### src/rtl/i2s_rx_drain_ctrl.sv
// Read-side sequencer for the I2S receive FIFO (rclk domain).
// Latency: en in IDLE -> fifo_ren next cycle -> capture -> m_valid 3 cycles after en.
// Backpressure: m_left/m_right held stable and no FIFO reads while m_valid && !m_ready.
//
// Ports:
//   rclk, rst                       clock, synchronous active-high reset
//   en, stereo, frame_size, sign_ext drain enable and per-pair configuration
//   fifo_empty, fifo_full, fifo_ren, fifo_dout   FIFO read interface (1-cycle read latency)
//   m_valid, m_ready, m_left, m_right             sample-pair output stream
//   irq_thresh, irq, frame_cnt                    pair counting and threshold interrupt
//   overrun, clr_overrun                          sticky FIFO-full indicator
module i2s_rx_drain_ctrl #(
  parameter int DW    = 32,
  parameter int CNT_W = 16
) (
  input  logic             rclk,
  input  logic             rst,
  input  logic             en,
  input  logic             stereo,
  input  logic             frame_size,
  input  logic             sign_ext,
  input  logic             fifo_empty,
  input  logic             fifo_full,
  output logic             fifo_ren,
  input  logic [DW-1:0]    fifo_dout,
  output logic             m_valid,
  input  logic             m_ready,
  output logic [DW-1:0]    m_left,
  output logic [DW-1:0]    m_right,
  input  logic [CNT_W-1:0] irq_thresh,
  output logic             irq,
  output logic [CNT_W-1:0] frame_cnt,
  output logic             overrun,
  input  logic             clr_overrun
);

  typedef enum logic [1:0] {IDLE, ISSUE, CAPTURE, PRESENT} state_t;

  localparam logic [CNT_W-1:0] CNT_ONE = {{(CNT_W-1){1'b0}}, 1'b1};

  state_t           state, state_nxt;
  logic             slot;
  logic             sh_stereo, sh_frame_size, sh_sign_ext;
  logic [CNT_W-1:0] pair_cnt;
  logic [DW-1:0]    sample;
  logic             handshake;
  logic             relatch;

  assign m_valid   = (state == PRESENT);
  assign handshake = m_valid && m_ready;
  // Config is only sampled at a pair boundary: leaving IDLE or finishing a pair with en held.
  assign relatch   = ((state == IDLE) && en) || (handshake && en);

  // 16-bit samples live in word[15:0]; the upper bits are filled with the
  // sign bit only when sign extension is enabled.
  always_comb begin
    sample = fifo_dout;
    if (!sh_frame_size) begin
      sample = {{(DW-16){fifo_dout[15] & sh_sign_ext}}, fifo_dout[15:0]};
    end
  end

  always_comb begin
    state_nxt = state;
    fifo_ren  = 1'b0;
    case (state)
      IDLE: begin
        if (en) state_nxt = ISSUE;
      end
      ISSUE: begin
        if (!fifo_empty) begin
          fifo_ren  = 1'b1;
          state_nxt = CAPTURE;
        end
      end
      CAPTURE: begin
        state_nxt = (sh_stereo && !slot) ? ISSUE : PRESENT;
      end
      PRESENT: begin
        if (m_ready) state_nxt = en ? ISSUE : IDLE;
      end
      default: state_nxt = IDLE;
    endcase
    // Reset must suppress a read even though the state register has not yet cleared.
    if (rst) fifo_ren = 1'b0;
  end

  always_ff @(posedge rclk) begin
    if (rst) begin
      state         <= IDLE;
      slot          <= 1'b0;
      sh_stereo     <= 1'b0;
      sh_frame_size <= 1'b0;
      sh_sign_ext   <= 1'b0;
      m_left        <= '0;
      m_right       <= '0;
      irq           <= 1'b0;
      frame_cnt     <= '0;
      pair_cnt      <= '0;
      overrun       <= 1'b0;
    end else begin
      state <= state_nxt;
      irq   <= 1'b0;

      if (relatch) begin
        sh_stereo     <= stereo;
        sh_frame_size <= frame_size;
        sh_sign_ext   <= sign_ext;
        slot          <= 1'b0;
      end

      if (state == CAPTURE) begin
        if (sh_stereo && !slot) begin
          m_left <= sample;
          slot   <= 1'b1;
        end else begin
          m_right <= sample;
          if (!sh_stereo) m_left <= sample;
        end
      end

      if (handshake) begin
        frame_cnt <= frame_cnt + CNT_ONE;
        if (irq_thresh == '0) begin
          pair_cnt <= '0;
        end else if ((pair_cnt + CNT_ONE) == irq_thresh) begin
          irq      <= 1'b1;
          pair_cnt <= '0;
        end else begin
          pair_cnt <= pair_cnt + CNT_ONE;
        end
      end

      // A new full condition takes priority over a software clear in the same cycle.
      if (fifo_full && en) begin
        overrun <= 1'b1;
      end else if (clr_overrun) begin
        overrun <= 1'b0;
      end
    end
  end

endmodule

### config.mk
export PLATFORM = ihp-sg13g2
export DESIGN_NAME = i2s_rx_drain_ctrl
export DESIGN_NICKNAME = d
export VERILOG_FILES = /design/src/rtl/i2s_rx_drain_ctrl.sv
export SDC_FILE = /design/constraint.sdc
export NUM_CORES = 1
export LEC_CHECK = 0
export CAP_MARGIN = 0
export CORE_MARGIN = 24
export CORE_UTILIZATION = 60
export CTS_BUF_LIST = sg13g2_buf_16
export DETAILED_ROUTE_END_ITERATION = 8
export DONT_BUFFER_PORTS = 1
export GPL_ROUTABILITY_DRIVEN = 1
export PLACE_DENSITY = 0.79
export SYNTH_ARGS = -nofsm -noshare
export SYNTH_HDL_FRONTEND = slang
export SYNTH_SLANG_ARGS = --single-unit
### constraint.sdc
create_clock -name rclk -period 2.05 [get_ports rclk]
set_input_delay 0 -clock rclk [delete_from_list [all_inputs] [get_ports rclk]]
set_output_delay 0 -clock rclk [all_outputs]
set_load 0.02 [all_outputs]
==> results.md, run 1 <==
- NumNets Final: 885
- Register area: 5095 µm²
- Die area: 32130 µm²
- Final Util: 72.27%
- Combinational share of power: 5.8%
- Antenna Nets Post-Route: 0
- # diodes: 0
- Critical Path RT: 2.14 ns
- Sequential element share of the synthesized area: 49.30%
- Starting Density: 61.37%
- Setup Viol. Count Final: 0
- First-pass GRT wire length: 34050 µm
- Worst skew pair latency: 0.21 ns
- CP max FO: 8
- Clock power share: 36.3%
- Layout fillers: 793
- Die height: 179.2 µm
- Switching pwr: 0.8563 mW
- DRC: 0
- Sequential share of power: 57.9%
- Failing checks: max-fanout violations
- First-pass iteration count of the detailed router: 5
- CTS HTree Levels: 4
- Slew HR: 75.21%
- Synth Register Bits: 104
- Wire per inst: 27.49 µm
- Area of the multi-input gates: 4469 µm²
- Clock skew: 0.005677 ns
- Post-Synthesis Cells: 663
- Max-fanout violation count: 1
- Final hold violation count: 0
- I/O pin total: 142
- Synthesis-to-finish area growth: 17.77%
- Worst-Margin Slew: 0.6217 ns
- Max Clk Rate: 516.0 MHz
- Via/cell ratio: 5.964
- Kind of end point of the critical path: register
- Critical Path Start Type: register
- Int Pwr: 4.160 mW
- Die width: 179.2 µm
- DRT iter0 DRCs: 280
- Final setup TNS: 0 ns
- Post-synth cell types: 31
- CTS tree: done
- Vias: 4968
- CORE AREA: 16840 µm²
- Synth Warn #: 1
- Synth area leaders: dfrbpq_1, nor2_1, a21oi_1
- Switching Fraction: 17.07%
- Worst Path Arrival: 2.02 ns
- Post-synthesis cell area: 10330 µm²
- Synth top area share: 49.30%
- Syn Area/Cell: 15.59 µm²
- LEAKAGE: 353.2 nW
- Post-DP HPWL: 17080 µm
- Status: finished with violations
- CTS Root Cell: buf_16
- Total CTS buffers: 17
- Peak supply drop: 17830 µV
- Gr ovfl total: 0
- Reg2Reg Setup Slack: 0.11 ns
- Worst setup path class: reg -> reg
- Reg clk slew, reported paths: 0.03 ns
- Pwr/cell area: 412.2 nW/µm²
- Worst min path class: in -> reg
- Period minus WS final: 1.938 ns
- Max cap viols: 0
- Gpl congestion: 0.5682
- Clock Sinks: 104
- Hold_ws: 0.02022 ns
- Total track usage: 9.434%
- IO Port Bufs: 0
- Largest net degree at the start of global routing: 89
- Initial antenna violation count: 0
- Site Rows: 34
- RSZ-0062 raised after global routing: false
- Share of layout cells above drive strength 1: 2.881%
- Vias in the first global route: 4774
- Area leader, netlist: dfrbpq_1
- Routed wire length: 22900 µm
- Top_reg_cell synth: dfrbpq_1
- Clock Path Buffers: 2
- Max-slew violation count: 0
- Tapcells: 0
- Fin crit share: 94.53%
-- worst max-delay path, cell delays in order, from the launching register on --
cell      delay, ns
dfrbpq_1       0.19
nand3_1        0.21
buf_1          0.22
nor4_2         0.26
mux2_1         0.22
o21ai_1        0.04
nand4_1        0.09
buf_1          0.17
buf_1          0.18
o21ai_1        0.13
a22oi_1        0.10
-- metal layers --
metal / routed length, µm / track usage, % / vias up
Metal5: 0 / 0 / -
Metal4: 1048 / 0.1281 / 0
Metal3: 9871 / 14.22 / 198
Metal2: 11980 / 24.59 / 2245
Metal1: - / - / 2525
-- power groups by stage --
stage,sequential (mW),combinational (mW),clock [mW]
floorplan,2.91,0.206,0
detailed placement,2.93,0.222,0
finish,2.90,0.290,1.82
CTS,2.91,0.276,1.85
global route,2.91,0.324,1.92
global placement,2.93,0.213,0
-- cell usage after synthesis, types with 6 or more instances --
library cell	number
and2_1	6
buf_8	15
nor2b_1	13
a22oi_1	13
nor3_1	9
buf_1	33
o21ai_1	37
dfrbpq_1	104
mux2_1	12
nor2_1	117
nand4_1	10
nand2_1	98
xnor2_1	15
a21oi_1	86
nor4_1	7
nand3_1	18
xor2_1	11
inv_1	18
-- placed cells by master (no fill, tap or decap), types with 11 or more instances in the layout --
cell	instances
nor2b_1	13
o21ai_1	37
xnor2_1	15
dfrbpq_1	104
buf_1	71
a22oi_1	13
nand2_1	98
nor2_1	117
inv_1	26
tiehi	104
dlygate4sd3_1	26
xor2_1	11
a21oi_1	86
buf_16	17
mux2_1	12
nand3_1	18
-- state kept, by name, indices dropped and copies added (netlist names) --
register       count
sh_sign_ext        1
slot               1
pair_cnt          16
frame_cnt         16
m_right           32
sh_frame_size      1
irq                1
m_left            32
overrun            1
sh_stereo          1
state              2
-- cells by family after synthesis --
logic type / share of synthesized area, %
compound gates: 12.81
xor+xnor: 3.652
buf+inv: 7.462
flops: 49.30
mux: 2.107
other cells: 0.07023
simple gates: 24.60
-- repair_timing --
action / 4_1_cts / 5_1_grt
resized for setup: 0 / 1
hold buffers: 26 / 0
endpoints found under the hold margin: 88 / 0
setup endpoints to repair: 0 / 11
setup buffers: 0 / 3
-- stage by stage --
stage               cell area (µm²)  setup slack (ns)  power, mW  instances
CTS                           12030           0.02503      5.027        815
finish                        12170            0.1122      5.017        833
global route                  12170          0.005981      5.156        833
global placement              10790            0.2284      3.140        764
floorplan                     11080            0.4433      3.114        766
detailed placement            10790            0.1201      3.151        764
-- final cells by class --
class | count | share of cell area (%)
sequential | 104 | 41.86
multi-input combinational | 485 | 36.72
timing repair buffer | 97 | 7.722
clock buffer | 17 | 6.336
tie | 104 | 6.202
inverter | 18 | 0.8050
clock inverter | 8 | 0.3578
-- final timing paths --
check / from / endpoint / cells after the start
setup reg to reg: pair_cnt[5] / pair_cnt[8] / 10
setup / recovery: pair_cnt[5] / pair_cnt[8] / 10
hold reg to reg: pair_cnt[15] / pair_cnt[15] / 2
hold / removal: rst / pair_cnt[10] / 3
Note: power is estimated with default switching activity, not from simulation.
==> run 2, diff against run 1 <==
Settings changed: CORE_MARGIN 24 to 35, CTS_BUF_LIST sg13g2_buf_16 to sg13g2_buf_2 sg13g2_buf_4 sg13g2_buf_8.
==> results.md, run 2 (synthesized netlist as in run 1, its figures left out) <==
- Antenna Nets Post-Route: 0
- Die area: 40500 µm²
- CTS HTree Levels: 4
- Pwr/cell area: 356.3 nW/µm²
- Period minus WS final: 1.906 ns
- CP max FO: 8
- DRC: 0
- Share of layout cells above drive strength 1: 3.643%
- Area of the multi-input gates: 4472 µm²
- Largest net degree at the start of global routing: 88
- Crit path cell chain: nand3_1, buf_2, nor4_2, mux2_1, o21ai_1, nand4_1, buf_2, buf_1, o21ai_1, a22oi_1
- Gr ovfl total: 0
- Max-slew violation count: 0
- Crit path max-delay family: simple AND/OR/NAND/NOR gates
- Clock Path Buffers: 2
- RSZ-0062 raised after global routing: false
- Synthesis-to-finish area growth: 17.22%
- Post-placement cell count: 762
- Vias: 5021
- Clock skew: 0.005200 ns
- Max Clk Rate: 524.7 MHz
- First-pass GRT wire length: 35180 µm
- Worst-Margin Slew: 0.5250 ns
- Metal3 wire len: 11010 µm
- Total CTS buffers: 17
- LEAKAGE: 336.8 nW
- Worst skew pair latency: 0.33 ns
- CTS tree: done
- Critical Path Start Type: register
- Most frequent cells in the layout: nor2_1, dfrbpq_1, tiehi, nand2_1, a21oi_1
- Die width: 201.2 µm
- Reg clk slew, reported paths: 0.04 ns
- Via/cell ratio: 5.900
- CP max-delay cell: dfrbpq_1
- CP peak stage delay: 0.26 ns
- Critical Path RT: 2.25 ns
- Final setup TNS: 0 ns
- Clock Sinks: 104
- Gpl congestion: 0.5658
- Site Rows: 33
- Wire per inst: 28.33 µm
- Regs by FF count: m_left x32, m_right x32
- Die height: 201.2 µm
- Fin cells: 851
- Worst min path class: in -> reg
- Register area: 5095 µm²
- Worst Path Arrival: 2.11 ns
- IO Port Bufs: 0
- DRT iter0 DRCs: 357
- Max cap viols: 0
- # diodes: 0
- Total track usage: 7.724%
- NumNets Final: 903
- WL Metal2: 12110 µm
- Commonest non-fill, non-tap cell in the layout: nor2_1
- Kind of end point of the critical path: register
- Tapcells: 0
- Post-DP HPWL: 18100 µm
- Max-fanout violation count: 1
- Starting Density: 63.23%
- First-pass iteration count of the detailed router: 5
- Length of routed Metal4 wiring: 992 µm
- Vias in the first global route: 4896
- Setup Viol. Count Final: 0
- I/O pin total: 142
- Fin crit share: 92.98%
- CORE AREA: 16350 µm²
- Layout fillers: 694
- Slew HR: 79.06%
- Routed wire length: 24110 µm
- Initial antenna violation count: 0
- Number of buffers and inverters on the critical path: 3
- CTS Root Cell: buf_4
- Status: finished with violations
- Failing checks: max-fanout violations
- Final hold violation count: 0
- Worst setup path class: reg -> reg
- Peak supply drop: 9510 µV
[run 2: power breakdown]
part | switching, mW | internal, mW
clock | 0.506 | 0.600
sequential | 0.0660 | 2.83
combinational | 0.183 | 0.129
[run 2: timing repair]
action,in CTS,in global routing
hold buffers,45,0
setup endpoints to repair,0,16
endpoints found under the hold margin,88,0
setup buffers,0,4
gates resized for setup,0,4
[run 2: through the flow]
| step | setup slack [ns] | power (mW) | util [%] | hold WS (ns) | area (µm²) |
|---|---|---|---|---|---|
| 2_1_floorplan | 0.4433 | 3.114 | - | 0.06212 | 11080 |
| 3_3_place_gp | 0.1865 | 3.143 | 65.96 | 0.09072 | 10780 |
| 3_5_place_dp | 0.1105 | 3.153 | 65.96 | 0.08773 | 10780 |
| 4_1_cts | 0.04680 | 4.325 | 73.12 | 0.009550 | 11950 |
| 5_1_grt | 0.01172 | 4.450 | 74.11 | 0.006934 | 12110 |
| 6_report | 0.1440 | 4.317 | 74.11 | 0.01829 | 12110 |
[run 2: worst reg2reg max path: cells and delay by family (launching register included)]
family / cells / stage delay [ns]
DFF: 1 / 0.26
and+or+nand+nor: 3 / 0.55
buffers and inverters: 3 / 0.49
AOI/OAI and AO/OA: 3 / 0.25
muxes: 1 / 0.21
[run 2: path summary, 6_finish.rpt]
path | startpoint | endpoint | slack (ns) | depth (start not counted)
worst max-delay path | pair_cnt[2] | pair_cnt[13] | 0.14 | 10
worst min-delay path | m_ready | frame_cnt[5] | 0.02 | 4
worst max register to register | pair_cnt[2] | pair_cnt[13] | 0.14 | 10
worst min register to register | pair_cnt[15] | pair_cnt[15] | 0.33 | 2
[run 2: layout make-up]
class	count	area share, %
flip-flops and latches	104	42.06
multi-input cells	485	36.92
repair buffers	115	10.39
tie cells	104	6.230
clock buffers	17	3.235
inverters	18	0.8087
clock inverters	8	0.3594
[run 2: layer usage]
layer   vias to the layer above  global-route usage, %  share of wire [%]
Metal1                     2572                      -                  -
Metal2                     2285                  18.89                 50
Metal3                      164                  12.47                 46
Metal4                        0                 0.1968                4.1
Metal5                        -                      0                  0
==> run 3, diff against run 2 <==
Settings changed: CORE_MARGIN 35 to default, HOLD_SLACK_MARGIN from default to 0.03, REMOVE_ABC_BUFFERS from default to 1.
==> results.md, run 3 (synthesized netlist as in run 1, its figures left out) <==
- Max-slew violation count: 0
- CORE AREA: 16780 µm²
- Clock Sinks: 104
- Worst Slack Setup Final: 0.08304 ns
- Most used cell, CP: buf_1
- Commonest non-fill, non-tap cell in the layout: nor2_1
- LEAKAGE: 356.6 nW
- First-pass GRT wire length: 33950 µm
- DRT iter0 DRCs: 308
- Gr ovfl total: 0
- Area of the multi-input gates: 4469 µm²
- Number of buffers and inverters on the critical path: 4
- Die area: 27640 µm²
- Reg clk slew, reported paths: 0.04 ns
- Post-DP HPWL: 15820 µm
- Gpl congestion: 0.5242
- Crit path max-delay family: buffers and inverters
- Max cap viols: 0
- CP peak stage delay: 0.28 ns
- Setup Viol. Count Final: 0
- Fin crit share: 95.95%
- Worst skew pair latency: 0.33 ns
- Peak supply drop: 2871 µV
- Reg2Reg Setup Slack: 0.08 ns
- Vias: 5317
- R2R Path End: pair_cnt[14]
- Total CTS buffers: 17
- Final Util: 73.00%
- Regs by FF count: m_left x32, m_right x32
- Pre-CTS setup slack: 0.06413 ns
- CP max-delay cell: dfrbpq_1
- Max Clk Rate: 508.4 MHz
- CTS HTree Levels: 4
- Routed wire length: 23340 µm
- Die height: 166.2 µm
- Worst Path Arrival: 2.18 ns
- Initial antenna violation count: 0
- CTS Root Cell: buf_4
- Synthesis-to-finish area growth: 18.52%
- Site Rows: 34
- Starting Density: 61.59%
- I/O pin total: 142
- Failing checks: max-fanout violations
- NumNets Final: 914
- Reg-to-Reg Start: pair_cnt[2]
- Status: finished with violations
- Hold Startpoint: rst
- Worst setup path class: reg -> reg
- Crit path cell chain: nand3_1, buf_1, nor4_2, buf_2, mux2_1, a22oi_1, nand4_1, buf_1, buf_1, o21ai_1, a22oi_1
- First-pass iteration count of the detailed router: 4
- DRC: 0
- Post-route cell area: 12250 µm²
- Vias in the first global route: 4885
- Worst min path class: in -> reg
- IO Port Bufs: 0
- Critical Path RT: 2.26 ns
- Die width: 166.2 µm
- Fin cells: 862
- Hold Path Cell Cnt: 4
- Pwr/cell area: 353.1 nW/µm²
- Wire per inst: 27.08 µm
- Critical Path Start Type: register
- CP max FO: 8
- Period minus WS final: 1.967 ns
- Tapcells: 0
- Total track usage: 10.59%
- Clock Path Buffers: 2
- Slew HR: 81.09%
- Kind of end point of the critical path: register
- Area after DPL: 10770 µm²
- Worst-Margin Slew: 0.4742 ns
- Worst Hold End: pair_cnt[13]
- # diodes: 0
- Layout fillers: 731
- Antenna Nets Post-Route: 0
- Worst Setup SP: pair_cnt[2]
- R2R depth: 11
- Via/cell ratio: 6.168
- Final hold violation count: 0
- Largest net degree at the start of global routing: 75
- Post-placement cell count: 761
- CTS tree: done
- Share of layout cells above drive strength 1: 2.900%
- Register area: 5095 µm²
- Most frequent cells in the layout: nor2_1, dfrbpq_1, tiehi, nand2_1, a21oi_1
- Clock skew: 0.006113 ns
- Max-fanout violation count: 1
## run 3: area by class of cell
type	instances	area share [%]
clock buffer	17	3.200
clock inverter	8	0.3555
inverter	18	0.7999
multi-input combinational	485	36.48
sequential	104	41.59
tie	104	6.162
timing repair buffer	126	11.41
## run 3: where the power goes
group          internal [mW]  total, mW  switching [mW]
sequential              2.83       2.90          0.0683
clock                  0.601       1.10           0.503
combinational          0.136      0.321           0.184
## run 3: worst min-delay path, stage by stage
cell and delay [ns]:
or2_1 0.15, nor2_1 0.08, o21ai_1 0.04, a22oi_1 0.05
## run 3: repair_timing
item / in CTS / in global routing
hold buffers: 53 / 0
endpoints found under the hold margin: 95 / 0
setup endpoints to repair: 0 / 15
setup buffers: 0 / 10
resized for setup: 0 / 1
## run 3: worst max path at each step
stage,endpoint,cells past startpoint
6_report,pair_cnt[14],11
5_1_grt,pair_cnt[14],10
4_1_cts,pair_cnt[6],5
3_5_place_dp,pair_cnt[14],10
3_3_place_gp,pair_cnt[4],10
2_1_floorplan,pair_cnt[10],7
## run 3: layer usage
layer | GRT usage [%] | wire, µm | up-vias
Metal5 | 0 | 26 | -
Metal4 | 0.2292 | 1500 | 6
Metal3 | 14.96 | 9395 | 265
Metal2 | 28.88 | 12420 | 2456
Metal1 | - | - | 2590
## run 3: per-stage QoR
stage	power [mW]	setup TNS [ns]	hold WS, ns
final	4.325	0	0.03499
after CTS	4.324	0	0.03156
after global placement	3.137	0	0.08247
after detailed placement	3.149	0	0.08302
after global routing	4.464	-0.1334	0.05403
after floorplan	3.073	-7.308	0.05272
